===== src/rtl/bcd_to_bin_seq.sv =====
// bcd_to_bin_seq: sequential packed-BCD to unsigned binary converter.
// Uses reverse double-dabble with one shift per clock and
// valid/ready handshakes on both sides. A word with any digit above 9
// skips conversion and is reported with out_err=1 and out_bin=0.
`timescale 1ns/1ps

module bcd_to_bin_seq #(
    parameter  int N_DIGIT = 4,
    localparam int BW      = $clog2(10**N_DIGIT)
) (
    input  logic                 clk,
    input  logic                 rst_n,
    input  logic                 in_valid,
    output logic                 in_ready,
    input  logic [4*N_DIGIT-1:0] in_bcd,
    output logic                 out_valid,
    input  logic                 out_ready,
    output logic [BW-1:0]        out_bin,
    output logic                 out_err
);

    localparam int DW = 4 * N_DIGIT;
    localparam int CW = $clog2(BW + 1);

    typedef enum logic [1:0] {
        IDLE,
        CONV,
        DONE
    } state_t;

    state_t          state;
    logic [DW-1:0]   bcd_r;
    logic [BW-1:0]   bin_r;
    logic [CW-1:0]   cnt;
    logic            err_r;

    logic [DW-1:0]   bcd_shift;
    logic [DW-1:0]   bcd_next;
    logic [BW-1:0]   bin_next;
    logic            in_illegal;

    // One reverse double-dabble step: shift right, then pull each digit >= 8 down by 3.
    always_comb begin
        // NOTE: every always_comb output gets a default first so no path can infer a latch.
        bcd_shift = {1'b0, bcd_r[DW-1:1]};
        bcd_next  = bcd_shift;
        bin_next  = {bcd_r[0], bin_r[BW-1:1]};
        for (int i = 0; i < N_DIGIT; i++) begin
            if (bcd_shift[4*i +: 4] >= 4'd8) begin
                bcd_next[4*i +: 4] = bcd_shift[4*i +: 4] - 4'd3;
            end
        end
    end

    // Flag an incoming word that holds any non-decimal digit.
    always_comb begin
        in_illegal = 1'b0;
        for (int i = 0; i < N_DIGIT; i++) begin
            if (in_bcd[4*i +: 4] > 4'd9) begin
                in_illegal = 1'b1;
            end
        end
    end

    // Control FSM and datapath registers; all outputs are registered here.
    always_ff @(posedge clk or negedge rst_n) begin
        if (!rst_n) begin
            state     <= IDLE;
            bcd_r     <= '0;
            bin_r     <= '0;
            cnt       <= '0;
            err_r     <= 1'b0;
            in_ready  <= 1'b1;
            out_valid <= 1'b0;
            out_bin   <= '0;
            out_err   <= 1'b0;
        end else begin
            // NOTE: sequential state uses non-blocking assignments so every register
            // samples pre-edge values, independent of statement order.
            case (state)
                IDLE: begin
                    if (in_valid) begin
                        bcd_r    <= in_bcd;
                        bin_r    <= '0;
                        in_ready <= 1'b0;
                        if (in_illegal) begin
                            // Bad digit: report immediately, no conversion.
                            err_r     <= 1'b1;
                            out_bin   <= '0;
                            out_err   <= 1'b1;
                            out_valid <= 1'b1;
                            state     <= DONE;
                        end else begin
                            err_r <= 1'b0;
                            cnt   <= CW'(BW);
                            state <= CONV;
                        end
                    end
                end

                CONV: begin
                    bcd_r <= bcd_next;
                    bin_r <= bin_next;
                    cnt   <= cnt - 1'b1;
                    if (cnt == CW'(1)) begin
                        // Last shift: publish the freshly shifted binary word.
                        out_bin   <= bin_next;
                        out_err   <= err_r;
                        out_valid <= 1'b1;
                        state     <= DONE;
                    end
                end

                DONE: begin
                    if (out_ready) begin
                        out_valid <= 1'b0;
                        in_ready  <= 1'b1;
                        state     <= IDLE;
                    end
                end

                default: begin
                    state     <= IDLE;
                    in_ready  <= 1'b1;
                    out_valid <= 1'b0;
                end
            endcase
        end
    end

endmodule


===== config.mk =====
export PLATFORM = asap7
export DESIGN_NAME = bcd_to_bin_seq
export DESIGN_NICKNAME = d
export VERILOG_FILES = /design/src/rtl/bcd_to_bin_seq.sv
export SDC_FILE = /design/constraint.sdc
export NUM_CORES = 1
export LEC_CHECK = 0
export BUFFER_PORTS_ARGS = -buffer_cell BUFx2_ASAP7_75t_R
export CAP_MARGIN = 20
export CORE_AREA = 3 3 11.5 11.7
export CORNER = TC
export DETAILED_ROUTE_END_ITERATION = 10
export DIE_AREA = 0 0 14.5 14.7
export PLACE_DENSITY = 0.86
export SYNTH_ARGS = -nofsm -noshare
export SYNTH_HDL_FRONTEND = slang
export SYNTH_SLANG_ARGS = --single-unit

===== constraint.sdc =====
# times in ps, capacitances in fF
create_clock -name clk -period 420 [get_ports clk]
set_input_delay 63 -clock clk [delete_from_list [all_inputs] [get_ports clk]]
set_output_delay 63 -clock clk [all_outputs]
set_load 5 [all_outputs]

# Yosys cells after proc, flatten, opt, wreduce, memory -nomap -nowiden
# Index checks and enable logic that the tools add are counted.
# totals
reg_bits	54
latchBits	0
ram_bits	0
romBits	0
input_bits	20
output_inout_bits	17
memories	0
# op_classes
addsub	4
mul	0
div_mod_pow	0
n_lt_le_gt_ge	7
n_eq_ne	8
shifts	0
mux	34
n_bitwise	1
n_reduce_logical	9
# ops
op	count
14-bit two-way mux	4
14-bit case mux with 2 select lines	2
16-bit case mux with 2 select lines	1
4-bit two-way mux	5
4-bit greater-than comparator, second input constant	4
16-bit two-way mux	1
4-bit greater-or-equal comparator, second input constant	3
1-bit two-way mux	12
4-bit by 2-bit subtractor with 4-bit output, second input constant	3
2-bit inequality test, second input constant	5
3-bit AND reduction	3
2-bit two-way mux	4
4-bit case mux with 2 select lines	1
4-bit AND reduction	2
1-bit case mux with 3 select lines	2
2-bit case mux with 3 select lines	1
4-bit by 1-bit equality test with 1-bit output, second input constant	1
2-bit AND reduction	2
4-bit by 1-bit subtractor with 4-bit output, second input constant	1
2-bit by 1-bit equality test with 1-bit output, second input constant	1
2-bit equality test, second input constant	1
2-bit zero test	1
1-bit case mux with 2 select lines	1
2-bit nonzero test	1
1-bit inverter	1

# Logic depth before layout (Yosys ltp)
# Gate-level depths: netlist of run 1.
# logic_depth
ltp_word	8
ltp_mapped	7
ltp_nobuf	4

# Least setup slack after synthesis of run 1
# OpenSTA, ideal clock, no wires.
# synth_path
path_kind	register -> register
from	register state[1]
to	register out_bin[0]
setup_ps	27.8
t_arrival_ps	234.2
required_ps	392.2
slack_ps	158.0
stages_incl_launch_ff	8
n_path_buf	3
path_cell_list	DFFASRHQNx1 BUFx6f NAND2x2 OR5x1 OA211x2 BUFx6f BUFx12f OAI22x1
# synth_between
elab_chain_len	3
word_cells_on_any_way	8
cone_classes	4 x eq/ne; 1 x mux; 3 x reduce/logical
# synth_lines
element	line	source
from (decl)	31	state_t state;
from (signal assigned)	68	state <= IDLE;
from (signal assigned)	92	state <= DONE;
from (signal assigned)	96	state <= CONV;
2-bit by 1-bit equality test with 1-bit output or 2-bit zero test (tied branches)	80	case (state)
2-bit inequality test (no line) or 2-bit nonzero test (tied branches)	-	
4-bit AND reduction (no line)	-	
to (signal assigned)	107	out_bin <= bin_next;
to (decl)	18	output logic [BW-1:0] out_bin,
# Parallel ways exist; a longest one is shown, timed or not.
# A chain may end at the register's enable or synchronous reset.

# Worst setup path in the final report of run 1
# Same ends and word-level chain as after synthesis.

==> metrics.txt, run 1 <==
# TYPE chip_impl_metric gauge
chip_impl_metric{name="die-width",unit="µm"} 14.5
chip_impl_metric{name="syn-cell-area",unit="µm²"} 39.5
chip_impl_metric{name="timing.max_cap.violations",unit=""} 0
chip_impl_metric{name="htreeDepth",unit=""} 2
chip_impl_metric{name="proportion_of_synthesized_chip_area_in_sequential_cells",unit=""} 0.509
chip_impl_metric{name="max-vdd-ir-drop",unit="µV"} 3220
chip_impl_metric{name="post_synth.cell_area_avg",unit="µm²"} 0.160
chip_impl_metric{name="period_utilization_post_route",unit=""} 0.815
chip_impl_metric{name="routability_congestion_estimate_from_global_placement",unit=""} 0.532
chip_impl_metric{name="via_per_inst",unit=""} 6.71
chip_impl_metric{name="placement.cell_area",unit="µm²"} 44.9
chip_impl_metric{name="grt_first_pass_wirelength",unit="mm"} 1.19
chip_impl_metric{name="num-nets-final",unit=""} 349
chip_impl_metric{name="clock.fmax",unit="MHz"} 2920
chip_impl_metric{name="synth-xor-area-share",unit=""} 0.0162
chip_impl_info{name="netlist.top_cell.by_area",value="DFFASRHQNx1_ASAP7_75t_R"} 1
chip_impl_info{name="grt_setup_unrepaired",value="false"} 1
chip_impl_metric{name="synthesis.instances",unit=""} 246
chip_impl_metric{name="detail_route.wirelength",unit="µm"} 743
chip_impl_metric{name="yosysUniqueCellTypes",unit=""} 30
chip_impl_metric{name="postCtsSetupRepairBufs",unit=""} 0
chip_impl_metric{name="first_pass_iters",unit=""} 4
chip_impl_metric{name="worstMarginPinSlew",unit="ps"} 171
chip_impl_metric{name="yosys.area_share.adder",unit=""} 0
chip_impl_metric{name="route.detailed.wl_per_inst",unit="µm"} 1.90
chip_impl_info{name="worstPathCellList",value="OA21x2 > OA211x2 > OAI22x1"} 1
chip_impl_metric{name="synthSimpleGateAreaFrac",unit=""} 0.0694
chip_impl_metric{name="insertedDiodeCount",unit=""} 0
chip_impl_metric{name="setup_ws",unit="ps"} 77.7
chip_impl_info{name="setup.worst_path.end_class",value="flip-flop"} 1
chip_impl_metric{name="power_density",unit="nW/µm²"} 10800
chip_impl_metric{name="preCtsSetupSlack",unit="ps"} 94.9
chip_impl_info{name="worst_setup_path_start_kind",value="flip-flop"} 1
chip_impl_metric{name="rows",unit=""} 31
chip_impl_metric{name="static-leakage-power",unit="µW"} 0.0270
chip_impl_info{name="synth.most_common_cell",value="DFFASRHQNx1_ASAP7_75t_R"} 1
chip_impl_metric{name="yosys_register_bits",unit=""} 53
chip_impl_metric{name="clock-sinks",unit=""} 53
chip_impl_metric{name="post-route-min-period",unit="ps"} 342
chip_impl_metric{name="grt_max_degree",unit=""} 39
chip_impl_metric{name="route.vias.total",unit=""} 2630
chip_impl_metric{name="cts_inserted_buffers",unit=""} 5
chip_impl_info{name="cpLargestDelayFamily",value="compound AO/OA/AOI/OAI gates"} 1
chip_impl_metric{name="setup_viol",unit=""} 0
chip_impl_metric{name="syn_to_final_growth",unit="%"} 16.0
chip_impl_metric{name="initial_utilization",unit=""} 0.560
chip_impl_info{name="critPathSlowestCell",value="DFFASRHQNx1_ASAP7_75t_R"} 1
chip_impl_info{name="criticalPathCategory",value="reg2reg"} 1
chip_impl_info{name="clock_tree_from_tritoncts",value="done"} 1
chip_impl_metric{name="timing.clock.skew",unit="ps"} 6.51
chip_impl_metric{name="compound_cell_area_share_of_the_yosys_netlist",unit=""} 0.315
chip_impl_metric{name="dp_hpwl",unit="µm"} 569
chip_impl_info{name="post_synth_main_area_contributors",value="DFFASRHQNx1_ASAP7_75t_R (51%), OAI22x1_ASAP7_75t_R (10%), INVx1_ASAP7_75t_R (4.7%), OAI21x1_ASAP7_75t_R (3.5%), AO21x1_ASAP7_75t_R (2.9%)"} 1
chip_impl_metric{name="final_layout_size_suffix_gt1_frac",unit=""} 0.248
chip_impl_info{name="root_buffer",value="BUFx2_ASAP7_75t_R"} 1
chip_impl_metric{name="core-area",unit="µm²"} 70.5
chip_impl_metric{name="clk-insertion-delay-late",unit="ps"} 60
chip_impl_metric{name="worst-path-buf-inv",unit=""} 0
chip_impl_info{name="run_status",value="completed"} 1
chip_impl_metric{name="drt_iter0_markers",unit=""} 109
chip_impl_info{name="largest_family_of_logic_cells_by_synthesized_area",value="compound AO/OA/AOI/OAI gates"} 1
chip_impl_metric{name="drc_errors",unit=""} 0
chip_impl_metric{name="synth_async_sr_flop_share",unit=""} 1.00
chip_impl_metric{name="critPathMaxStageDelay",unit="ps"} 104
chip_impl_info{name="most_used_flip_flop_cell_after_synthesis",value="DFFASRHQNx1_ASAP7_75t_R"} 1
chip_impl_metric{name="arrival",unit="ps"} 382
chip_impl_metric{name="io_buffers",unit=""} 36
chip_impl_metric{name="timing.max_slew.rel_slack",unit=""} 0.466
chip_impl_metric{name="timing.final.max_slew_violations",unit=""} 0
chip_impl_info{name="yosys-top-cells-count",value="DFFASRHQNx1_ASAP7_75t_R (53), INVx1_ASAP7_75t_R (42), OAI22x1_ASAP7_75t_R (27), AO21x1_ASAP7_75t_R (13), OAI21x1_ASAP7_75t_R (12)"} 1
chip_impl_metric{name="total_of_hold_buffers_inserted_after_clock_tree_synthesis",unit=""} 0
chip_impl_metric{name="cts_resized",unit=""} 0
chip_impl_metric{name="setup_total_negative_slack",unit="ps"} 0
chip_impl_metric{name="ios",unit=""} 37
chip_impl_info{name="worst_hold_path_type",value="in2reg"} 1
chip_impl_metric{name="yosysWarnings",unit=""} 1
chip_impl_metric{name="ctsLongestPathBuffers",unit=""} 2
chip_impl_metric{name="crit_path_max_fanout",unit=""} 29
chip_impl_metric{name="synth.top_cell.area_share",unit=""} 0.509
chip_impl_metric{name="timing.critical_path.required",unit="ps"} 460
chip_impl_metric{name="die-area",unit="µm²"} 213
chip_impl_metric{name="layout.core_utilization",unit=""} 0.650
chip_impl_metric{name="fin_total_pwr",unit="µW"} 492
chip_impl_metric{name="floorplan.die.height",unit="µm"} 14.7
chip_impl_metric{name="hold_viol_final",unit=""} 0
chip_impl_metric{name="track_usage",unit=""} 0.0425
chip_impl_metric{name="first_global_vias",unit=""} 2337
chip_impl_metric{name="grt-ovfl-total",unit=""} 0
chip_impl_metric{name="antenna_left",unit=""} 0
chip_impl_metric{name="clk_pin_slew",unit="ps"} 51
chip_impl_metric{name="post-route-cell-area",unit="µm²"} 45.8
[through the flow]
| step | hold slack [ps] | std cells |
|---|---|---|
| finish | 20.5 | 392 |
| CTS | 18.3 | 392 |
| floorplan | 36.3 | 298 |
| detailed placement | 57.7 | 384 |
| global route | 16.8 | 392 |
| global placement | 57.7 | 384 |
[worst paths after layout]
kind / cells after the start / startpoint / slack (ps) / to
max reg2reg: 3 / state[1]$_DFFE_PN0P_ / 78 / out_bin[0]$_DFFE_PN0P_
min: 2 / in_bcd[15] / 21 / bcd_r[15]$_DFFE_PN0P_
min reg2reg: 1 / bcd_r[14]$_DFFE_PN0P_ / 56 / bcd_r[14]$_DFFE_PN0P_
min in group asynchronous: 1 / rst_n / 25 / out_bin[5]$_DFFE_PN0P_
max in group asynchronous: 2 / rst_n / 290 / out_err$_DFFE_PN0P_
max: 3 / state[1]$_DFFE_PN0P_ / 78 / out_bin[0]$_DFFE_PN0P_
[state kept, by name (all words and copies together), names as in the netlist]
name	flops
bcd_r	16
out_bin	14
bin_r	13
cnt	4
state	2
err_r	1
in_ready	1
out_err	1
out_valid	1
[cell usage in the layout (no fill, tap or decap), types with 2 or more instances in the layout]
master,count
INVx1_ASAP7_75t_R,42
XNOR2x2_ASAP7_75t_R,4
AOI22x1_ASAP7_75t_R,7
AO221x1_ASAP7_75t_R,6
OA21x2_ASAP7_75t_R,10
AOI21x1_ASAP7_75t_R,6
DFFASRHQNx1_ASAP7_75t_R,53
AO22x1_ASAP7_75t_R,6
AO21x1_ASAP7_75t_R,13
TIEHIx1_ASAP7_75t_R,53
AND3x1_ASAP7_75t_R,3
OAI22x1_ASAP7_75t_R,27
BUFx2_ASAP7_75t_R,41
AND2x2_ASAP7_75t_R,6
BUFx3_ASAP7_75t_R,4
OAI21x1_ASAP7_75t_R,12
OR3x1_ASAP7_75t_R,6
OR2x2_ASAP7_75t_R,2
AO32x1_ASAP7_75t_R,2
AND4x1_ASAP7_75t_R,2
OA211x2_ASAP7_75t_R,7
OA22x2_ASAP7_75t_R,2
NAND2x1_ASAP7_75t_R,6
NOR2x1_ASAP7_75t_R,3
[area by class of cell]
| cell class | count | area [µm²] |
|---|---|---|
| repair buffers | 40 | 2.97 |
| multi-input cells | 133 | 15.8 |
| tie cells | 53 | 2.32 |
| flip-flops and latches | 53 | 20.1 |
| clock inverters | 3 | 0.510 |
| well taps | 62 | 1.81 |
| clock buffers | 5 | 0.365 |
| fillers | 384 | 24.7 |
| inverters | 43 | 1.90 |
[logic make-up after synthesis]
family | after synthesis
buf+inv | 59
other cells | 1
xor+xnor | 4
simple gates | 30
compound gates | 99
flops | 53
[layer usage]
metal	wire (µm)	global-route usage	vias up
M4	119	0.0255	11
M7	0	0	-
M3	339	0.0762	172
M1	-	-	972
M5	14	0.00798	0
M6	0	0	0
M2	270	0.0985	1475
[power breakdown]
part	internal (µW)	total (µW)	switching, µW
registers	166	217	50.9
clock network	17.1	69.3	52.2
logic	95.4	206	111
Note: power is estimated with default switching activity, not from simulation.
==> run 2: changes to the inputs <==
- CORE_AREA: 3 3 11.5 11.7 -> 3 3 11.8 12
- DIE_AREA: 0 0 14.5 14.7 -> 0 0 14.8 15
- PLACE_DENSITY: 0.86 -> 0.84
- clock period: 420 -> 300 ps (I/O delays scaled with it)
==> run 2 against run 1 <==
Critical path depth increased by 1. Clock power increased by 41%. Sequential power increased by 37%. Flip-flop and latch count unchanged. Power increased by 43%. Utilization decreased by 3.1 points. Final cell count increased by 3.3%. First-iteration DRC count decreased by 3.7%. Via count decreased by 1.8%. Fmax increased by 22%. Register-to-register slack got worse by 59 ps. Largest cell class unchanged.
==> metrics.txt, run 2 (synthesis results as in run 1) <==
# TYPE chip_impl_metric gauge
chip_impl_info{name="run_status",value="completed"} 1
chip_impl_info{name="worst_hold_path_type",value="in2reg"} 1
chip_impl_metric{name="first_pass_iters",unit=""} 2
chip_impl_metric{name="hold_viol_final",unit=""} 0
chip_impl_metric{name="die-width",unit="µm"} 14.8
chip_impl_metric{name="core-area",unit="µm²"} 75.6
chip_impl_metric{name="dp_hpwl",unit="µm"} 580
chip_impl_metric{name="first_global_vias",unit=""} 2395
chip_impl_metric{name="clk-insertion-delay-late",unit="ps"} 62
chip_impl_metric{name="crit_path_max_fanout",unit=""} 16
chip_impl_info{name="registers.top_by_ff_count",value="bcd_r"} 1
chip_impl_metric{name="antenna_left",unit=""} 0
chip_impl_metric{name="via_per_inst",unit=""} 6.38
chip_impl_metric{name="postCtsSetupRepairBufs",unit=""} 0
chip_impl_metric{name="clock-sinks",unit=""} 53
chip_impl_metric{name="timing.final.max_slew_violations",unit=""} 0
chip_impl_metric{name="grt_first_pass_wirelength",unit="mm"} 1.23
chip_impl_metric{name="route.detailed.wl_per_inst",unit="µm"} 1.89
chip_impl_metric{name="io_buffers",unit=""} 36
chip_impl_metric{name="syn_to_final_growth",unit="%"} 18.4
chip_impl_metric{name="power_density",unit="nW/µm²"} 15100
chip_impl_metric{name="layout.core_utilization",unit=""} 0.618
chip_impl_metric{name="worst-r2r-setup-slack",unit="ps"} 19
chip_impl_metric{name="grt-ovfl-total",unit=""} 0
chip_impl_metric{name="timing.max_slew.rel_slack",unit=""} 0.570
chip_impl_metric{name="hold-worst-slack",unit="ps"} 11.6
chip_impl_metric{name="multi_input_comb_area",unit="µm²"} 15.8
chip_impl_metric{name="cts_inserted_buffers",unit=""} 5
chip_impl_metric{name="clock.fmax",unit="MHz"} 3560
chip_impl_metric{name="route.vias.total",unit=""} 2582
chip_impl_metric{name="largest_register_ff_count",unit=""} 16
chip_impl_info{name="worst_setup_path_start_kind",value="flip-flop"} 1
chip_impl_info{name="worstReg2RegEnd",value="out_bin[2]$_DFFE_PN0P_"} 1
chip_impl_info{name="layout_top_registers",value="bcd_r: 16 flops, out_bin: 14 flops, bin_r: 13 flops"} 1
chip_impl_metric{name="initial_utilization",unit=""} 0.522
chip_impl_metric{name="fill_cells",unit=""} 381
chip_impl_metric{name="grt_max_degree",unit=""} 31
chip_impl_metric{name="max-vdd-ir-drop",unit="µV"} 4580
chip_impl_metric{name="static-leakage-power",unit="µW"} 0.0286
chip_impl_metric{name="rows",unit=""} 32
chip_impl_info{name="clock_tree_from_tritoncts",value="done"} 1
chip_impl_metric{name="drc_errors",unit=""} 0
chip_impl_metric{name="clk_pin_slew",unit="ps"} 53
chip_impl_metric{name="routability_congestion_estimate_from_global_placement",unit=""} 0.520
chip_impl_metric{name="sequential_cell_area",unit="µm²"} 20.1
chip_impl_metric{name="timing.max_cap.violations",unit=""} 0
chip_impl_metric{name="ctsLongestPathBuffers",unit=""} 2
chip_impl_metric{name="detail_route.wirelength",unit="µm"} 767
chip_impl_metric{name="timing.clock.skew",unit="ps"} 7.39
chip_impl_info{name="rr_startpoint",value="state[1]$_DFFE_PN0P_"} 1
chip_impl_info{name="min_to",value="bcd_r[12]$_DFFE_PN0P_"} 1
chip_impl_metric{name="timing.critical_path.required",unit="ps"} 340
chip_impl_info{name="setup.worst_path.start",value="state[1]$_DFFE_PN0P_"} 1
chip_impl_metric{name="worst-r2r-cell-count",unit=""} 4
chip_impl_info{name="final_cell_mix",value="DFFASRHQNx1_ASAP7_75t_R (53), TIEHIx1_ASAP7_75t_R (53), BUFx2_ASAP7_75t_R (46)"} 1
chip_impl_info{name="worstHoldStart",value="in_bcd[12]"} 1
chip_impl_metric{name="period_utilization_post_route",unit=""} 0.936
chip_impl_metric{name="worstMarginPinSlew",unit="ps"} 138
chip_impl_metric{name="floorplan.die.height",unit="µm"} 15
chip_impl_info{name="setup.worst_path.end_class",value="flip-flop"} 1
chip_impl_metric{name="worst_hold_path.num_cells",unit=""} 4
chip_impl_metric{name="post-route-min-period",unit="ps"} 281
chip_impl_metric{name="insertedDiodeCount",unit=""} 0
chip_impl_metric{name="ios",unit=""} 37
chip_impl_metric{name="track_usage",unit=""} 0.0422
chip_impl_metric{name="setup_viol",unit=""} 0
chip_impl_metric{name="htreeDepth",unit=""} 2
chip_impl_info{name="criticalPathCategory",value="reg2reg"} 1
chip_impl_info{name="root_buffer",value="BUFx2_ASAP7_75t_R"} 1
chip_impl_metric{name="setup_total_negative_slack",unit="ps"} 0
chip_impl_metric{name="arrival",unit="ps"} 321
chip_impl_metric{name="final_layout_size_suffix_gt1_frac",unit=""} 0.273
chip_impl_metric{name="die-area",unit="µm²"} 222
chip_impl_metric{name="drt_iter0_markers",unit=""} 105
chip_impl_info{name="grt_setup_unrepaired",value="false"} 1
chip_impl_metric{name="num-nets-final",unit=""} 360
## run 2: layout make-up
| class | instances | share of cell area |
|---|---|---|
| clock buffer | 5 | 0.00780 |
| clock inverter | 3 | 0.00686 |
| inverter | 43 | 0.0406 |
| multi-input combinational | 133 | 0.339 |
| sequential | 53 | 0.430 |
| tap | 64 | 0.0399 |
| tie | 53 | 0.0496 |
| timing repair buffer | 51 | 0.0864 |
## run 2: what timing repair did
item | 4_1_cts | 5_1_grt
endpoints found under the hold margin | 6 | 4
resized for setup | 0 | 0
endpoints found under the setup margin | 0 | 0
hold buffers | 1 | 4
## run 2: worst max-delay path: stages, from the launching register on
cell                     delay, ps
DFFASRHQNx1_ASAP7_75t_R         89
NAND2x2_ASAP7_75t_R             15
OR5x1_ASAP7_75t_R               52
OA211x2_ASAP7_75t_R             68
OAI22x1_ASAP7_75t_R             26
## run 2: stage by stage
step / setup WS (ps) / instances / total power (µW) / cell area (µm²)
global placement: 36.7 / 392 / 605 / 45.7
floorplan: 38.0 / 298 / 583 / 41.8
detailed placement: 29.8 / 392 / 613 / 45.7
finish: 19.1 / 405 / 705 / 46.7
global route: 12.0 / 405 / 733 / 46.7
CTS: 22.6 / 401 / 705 / 46.4
## run 2: worst max path at each step
stage | cells past startpoint | endpoint
2_1_floorplan | 7 | out_bin[0]$_DFFE_PN0P_
3_3_place_gp | 4 | state[1]$_DFFE_PN0P_
3_5_place_dp | 4 | state[1]$_DFFE_PN0P_
4_1_cts | 4 | out_bin[0]$_DFFE_PN0P_
5_1_grt | 4 | out_bin[2]$_DFFE_PN0P_
6_report | 4 | out_bin[2]$_DFFE_PN0P_
## run 2: where the power goes
part           leakage (µW)  switching [µW]  total (µW)  internal (µW)
logic                0.0194             164         309            145
registers           0.00845            65.7         298            232
clock network      0.000750            73.3        97.6           24.4
## run 2: metal layers
layer	global-route usage	up-vias	routed length, µm
M7	0	-	0
M6	0	0	0
M5	0.00731	0	13
M4	0.0288	14	111
M3	0.0794	133	367
M2	0.0911	1441	276
M1	-	994	-
==> run 3: changes to the inputs <==
- ABC_AREA: unset -> 1
- CORE_AREA: 3 3 11.8 12 -> 3 3 12.1 12.3
- DIE_AREA: 0 0 14.8 15 -> 0 0 15.1 15.3
==> run 3 against run 2 <==
First-iteration DRC count down 38%. Sequential share of layout area down 2.8 points. Final area is 7.0% higher. Sequential power is 1% lower. Flip-flop and latch count unchanged. Critical path depth grew 3. Global-route usage down 0.11 points. Setup slack better by 1.3 ps.
==> metrics.txt, run 3 <==
# TYPE chip_impl_metric gauge
chip_impl_metric{name="ios",unit=""} 37
chip_impl_metric{name="drt_iter0_markers",unit=""} 65
chip_impl_metric{name="clk_pin_slew",unit="ps"} 46
chip_impl_metric{name="route.vias.total",unit=""} 2822
chip_impl_metric{name="post-route-cell-area",unit="µm²"} 50.0
chip_impl_metric{name="routability_congestion_estimate_from_global_placement",unit=""} 0.536
chip_impl_metric{name="rows",unit=""} 33
chip_impl_metric{name="m3RoutedLength",unit="µm"} 364
chip_impl_metric{name="period_utilization_post_route",unit=""} 0.932
chip_impl_metric{name="first_pass_iters",unit=""} 4
chip_impl_metric{name="synth.top_cell.area_share",unit=""} 0.473
chip_impl_metric{name="placement.cell_area",unit="µm²"} 49.0
chip_impl_info{name="registers.top_by_ff_count",value="bcd_r"} 1
chip_impl_metric{name="setup_ws",unit="ps"} 20.3
chip_impl_metric{name="largest_register_ff_count",unit=""} 16
chip_impl_info{name="clock_tree_from_tritoncts",value="done"} 1
chip_impl_metric{name="via_per_inst",unit=""} 6.06
chip_impl_metric{name="max-vdd-ir-drop",unit="µV"} 4820
chip_impl_info{name="yosys-top-cells-count",value="DFFASRHQNx1_ASAP7_75t_R (53), INVx1_ASAP7_75t_R (46), NAND2x1_ASAP7_75t_R (44), OAI21x1_ASAP7_75t_R (31), AO21x1_ASAP7_75t_R (23)"} 1
chip_impl_metric{name="dp_hpwl",unit="µm"} 593
chip_impl_metric{name="detail_route.wirelength.m2",unit="µm"} 283
chip_impl_metric{name="timing.final.max_slew_violations",unit=""} 0
chip_impl_metric{name="die-area",unit="µm²"} 231
chip_impl_metric{name="grt_max_degree",unit=""} 26
chip_impl_metric{name="static-leakage-power",unit="µW"} 0.0328
chip_impl_metric{name="ctsLongestPathBuffers",unit=""} 2
chip_impl_metric{name="antenna_left",unit=""} 0
chip_impl_info{name="worst_setup_path_start_kind",value="flip-flop"} 1
chip_impl_info{name="netlist.top_cell.by_area",value="DFFASRHQNx1_ASAP7_75t_R"} 1
chip_impl_metric{name="clk-insertion-delay-late",unit="ps"} 58
chip_impl_metric{name="post_synth.cell_area_avg",unit="µm²"} 0.139
chip_impl_metric{name="detail_route.wirelength",unit="µm"} 767
chip_impl_metric{name="final_cells",unit=""} 466
chip_impl_metric{name="drc_errors",unit=""} 0
chip_impl_metric{name="floorplan.die.height",unit="µm"} 15.3
chip_impl_info{name="worstHoldStart",value="in_bcd[11]"} 1
chip_impl_metric{name="worstMarginPinSlew",unit="ps"} 119
chip_impl_metric{name="timing.max_slew.rel_slack",unit=""} 0.630
chip_impl_info{name="rr_startpoint",value="state[1]$_DFFE_PN0P_"} 1
chip_impl_metric{name="arrival",unit="ps"} 322
chip_impl_info{name="post_synth_main_area_contributors",value="DFFASRHQNx1_ASAP7_75t_R (47%), NAND2x1_ASAP7_75t_R (9.1%), OAI21x1_ASAP7_75t_R (8.5%), AO21x1_ASAP7_75t_R (4.7%), INVx1_ASAP7_75t_R (4.7%)"} 1
chip_impl_info{name="worstReg2RegEnd",value="bcd_r[1]$_DFFE_PN0P_"} 1
chip_impl_info{name="synth.most_common_cell",value="DFFASRHQNx1_ASAP7_75t_R"} 1
chip_impl_metric{name="setup_total_negative_slack",unit="ps"} 0
chip_impl_metric{name="worst_hold_path.num_cells",unit=""} 3
chip_impl_metric{name="timing.critical_path.required",unit="ps"} 343
chip_impl_metric{name="yosys_register_bits",unit=""} 53
chip_impl_info{name="criticalPathCategory",value="reg2reg"} 1
chip_impl_metric{name="insertedDiodeCount",unit=""} 0
chip_impl_metric{name="final_layout_size_suffix_gt1_frac",unit=""} 0.213
chip_impl_metric{name="post-route-min-period",unit="ps"} 280
chip_impl_info{name="run_status",value="completed"} 1
chip_impl_metric{name="track_usage",unit=""} 0.0411
chip_impl_metric{name="power_density",unit="nW/µm²"} 14700
chip_impl_info{name="final_cell_mix",value="DFFASRHQNx1_ASAP7_75t_R (53), TIEHIx1_ASAP7_75t_R (53), INVx1_ASAP7_75t_R (46), BUFx2_ASAP7_75t_R (46), NAND2x1_ASAP7_75t_R (44)"} 1
chip_impl_metric{name="route.detailed.wl_per_inst",unit="µm"} 1.65
chip_impl_metric{name="clock.fmax",unit="MHz"} 3580
chip_impl_metric{name="cts_inserted_buffers",unit=""} 5
chip_impl_metric{name="hold_viol_final",unit=""} 0
chip_impl_info{name="layout_top_registers",value="bcd_r: 16 flops, out_bin: 14 flops, bin_r: 13 flops"} 1
chip_impl_metric{name="layout.core_utilization",unit=""} 0.619
chip_impl_metric{name="timing.clock.skew",unit="ps"} 6.08
chip_impl_metric{name="die-width",unit="µm"} 15.1
chip_impl_metric{name="setup_viol",unit=""} 0
chip_impl_metric{name="dp_cells",unit=""} 454
chip_impl_info{name="setup.worst_path.end_class",value="flip-flop"} 1
chip_impl_metric{name="synth_async_sr_flop_share",unit=""} 1.00
chip_impl_metric{name="proportion_of_synthesized_chip_area_in_sequential_cells",unit=""} 0.473
chip_impl_metric{name="yosysWarnings",unit=""} 1
chip_impl_metric{name="m4_wirelength",unit="µm"} 91
chip_impl_metric{name="syn-cell-area",unit="µm²"} 42.5
chip_impl_info{name="root_buffer",value="BUFx2_ASAP7_75t_R"} 1
chip_impl_info{name="most_used_flip_flop_cell_after_synthesis",value="DFFASRHQNx1_ASAP7_75t_R"} 1
chip_impl_metric{name="initial_utilization",unit=""} 0.526
chip_impl_metric{name="first_global_vias",unit=""} 2614
chip_impl_metric{name="io_buffers",unit=""} 36
chip_impl_metric{name="num-nets-final",unit=""} 420
chip_impl_metric{name="clock-sinks",unit=""} 53
chip_impl_metric{name="worst-r2r-cell-count",unit=""} 7
chip_impl_metric{name="preCtsSetupSlack",unit="ps"} 28.2
chip_impl_metric{name="fill_cells",unit=""} 426
chip_impl_metric{name="grt-ovfl-total",unit=""} 0
chip_impl_metric{name="synthesis.instances",unit=""} 305
chip_impl_metric{name="htreeDepth",unit=""} 2
chip_impl_metric{name="core-area",unit="µm²"} 80.8
chip_impl_info{name="grt_setup_unrepaired",value="false"} 1
chip_impl_metric{name="grt_first_pass_wirelength",unit="mm"} 1.26
chip_impl_metric{name="timing.max_cap.violations",unit=""} 0
chip_impl_info{name="worst_hold_path_type",value="in2reg"} 1
chip_impl_metric{name="syn_to_final_growth",unit="%"} 17.6
chip_impl_info{name="min_to",value="bcd_r[11]$_DFFE_PN0P_"} 1
chip_impl_metric{name="worst-r2r-setup-slack",unit="ps"} 20
chip_impl_metric{name="yosysUniqueCellTypes",unit=""} 25
chip_impl_metric{name="crit_path_max_fanout",unit=""} 15
## run 3: cell types whose count changed after synthesis, sizes merged, moves of 5 or more
| cell | delta |
|---|---|
| AND2 | -5 |
| AND3 | +18 |
| AO21 | +10 |
| AO221 | -6 |
| AOI21 | +6 |
| AOI22 | -6 |
| NAND2 | +38 |
| NOR2 | +18 |
| OA211 | -7 |
| OAI21 | +19 |
| OAI22 | -24 |
## run 3: final cells by class
cell class	count	area, µm²	area share
Inverter	47	2.07	0.0414
Clock inverter	1	0.0729	0.00146
Timing Repair Buffer	52	3.95	0.0790
Clock buffer	6	0.569	0.0114
Tap cell	66	1.92	0.0385
Multi-Input combinational cell	188	19.0	0.380
Tie cell	53	2.32	0.0464
Sequential cell	53	20.1	0.402
## run 3: per-stage QoR
stage	power (µW)	hold WS [ps]
finish	734	3.12
global route	764	0.755
CTS	736	1.61
detailed placement	645	59.3
global placement	637	58.6
floorplan	603	18.3
## run 3: critical path, cell delays in order, from the launching register on
cell                     delay (ps)
DFFASRHQNx1_ASAP7_75t_R          82
INVx2_ASAP7_75t_R                21
NOR2x2_ASAP7_75t_R               14
BUFx3_ASAP7_75t_R                35
INVx1_ASAP7_75t_R                32
BUFx3_ASAP7_75t_R                37
AO21x1_ASAP7_75t_R               21
AO21x1_ASAP7_75t_R               18
## run 3: cell families after synthesis
kind of cell,count (synthesis),synth area share
compound gates,88,0.225
xor+xnor,7,0.0264
buf+inv,63,0.0796
flops,53,0.473
other cells,1,0.00103
simple gates,93,0.196
## run 3: where the power goes
part           internal (µW)  total (µW)  switching (µW)  leakage [µW]
sequential               232         294            62.5       0.00844
combinational            141         344             202        0.0237
clock                   32.6        95.7            63.2      0.000725
## run 3: routing by layer
metal	track usage	part of all wire
M4	0.0198	0.12
M6	0	0
M5	0.0122	0.035
M7	0	0
M2	0.0910	0.37
M3	0.0776	0.47
## run 3: worst max-delay path by stage
| stage | to | slack [ps] | startpoint |
|---|---|---|---|
| after floorplan | out_valid$_DFFE_PN0P_ | 4 | state[0]$_DFFE_PN0P_ |
| final | bcd_r[1]$_DFFE_PN0P_ | 20 | state[1]$_DFFE_PN0P_ |
| after global routing | bcd_r[1]$_DFFE_PN0P_ | 9 | state[1]$_DFFE_PN0P_ |
| after detailed placement | bcd_r[1]$_DFFE_PN0P_ | 28 | state[1]$_DFFE_PN0P_ |
| after global placement | bcd_r[6]$_DFFE_PN0P_ | 37 | state[1]$_DFFE_PN0P_ |
| after CTS | bcd_r[1]$_DFFE_PN0P_ | 22 | state[1]$_DFFE_PN0P_ |
## run 3: what timing repair did
| action | 4_1_cts | 5_1_grt |
|---|---|---|
| endpoints found under the setup margin | 0 | 0 |
| hold endpoints to repair | 22 | 4 |
| hold buffers | 1 | 4 |
| setup buffers | 0 | 0 |
| resized for setup | 0 | 0 |
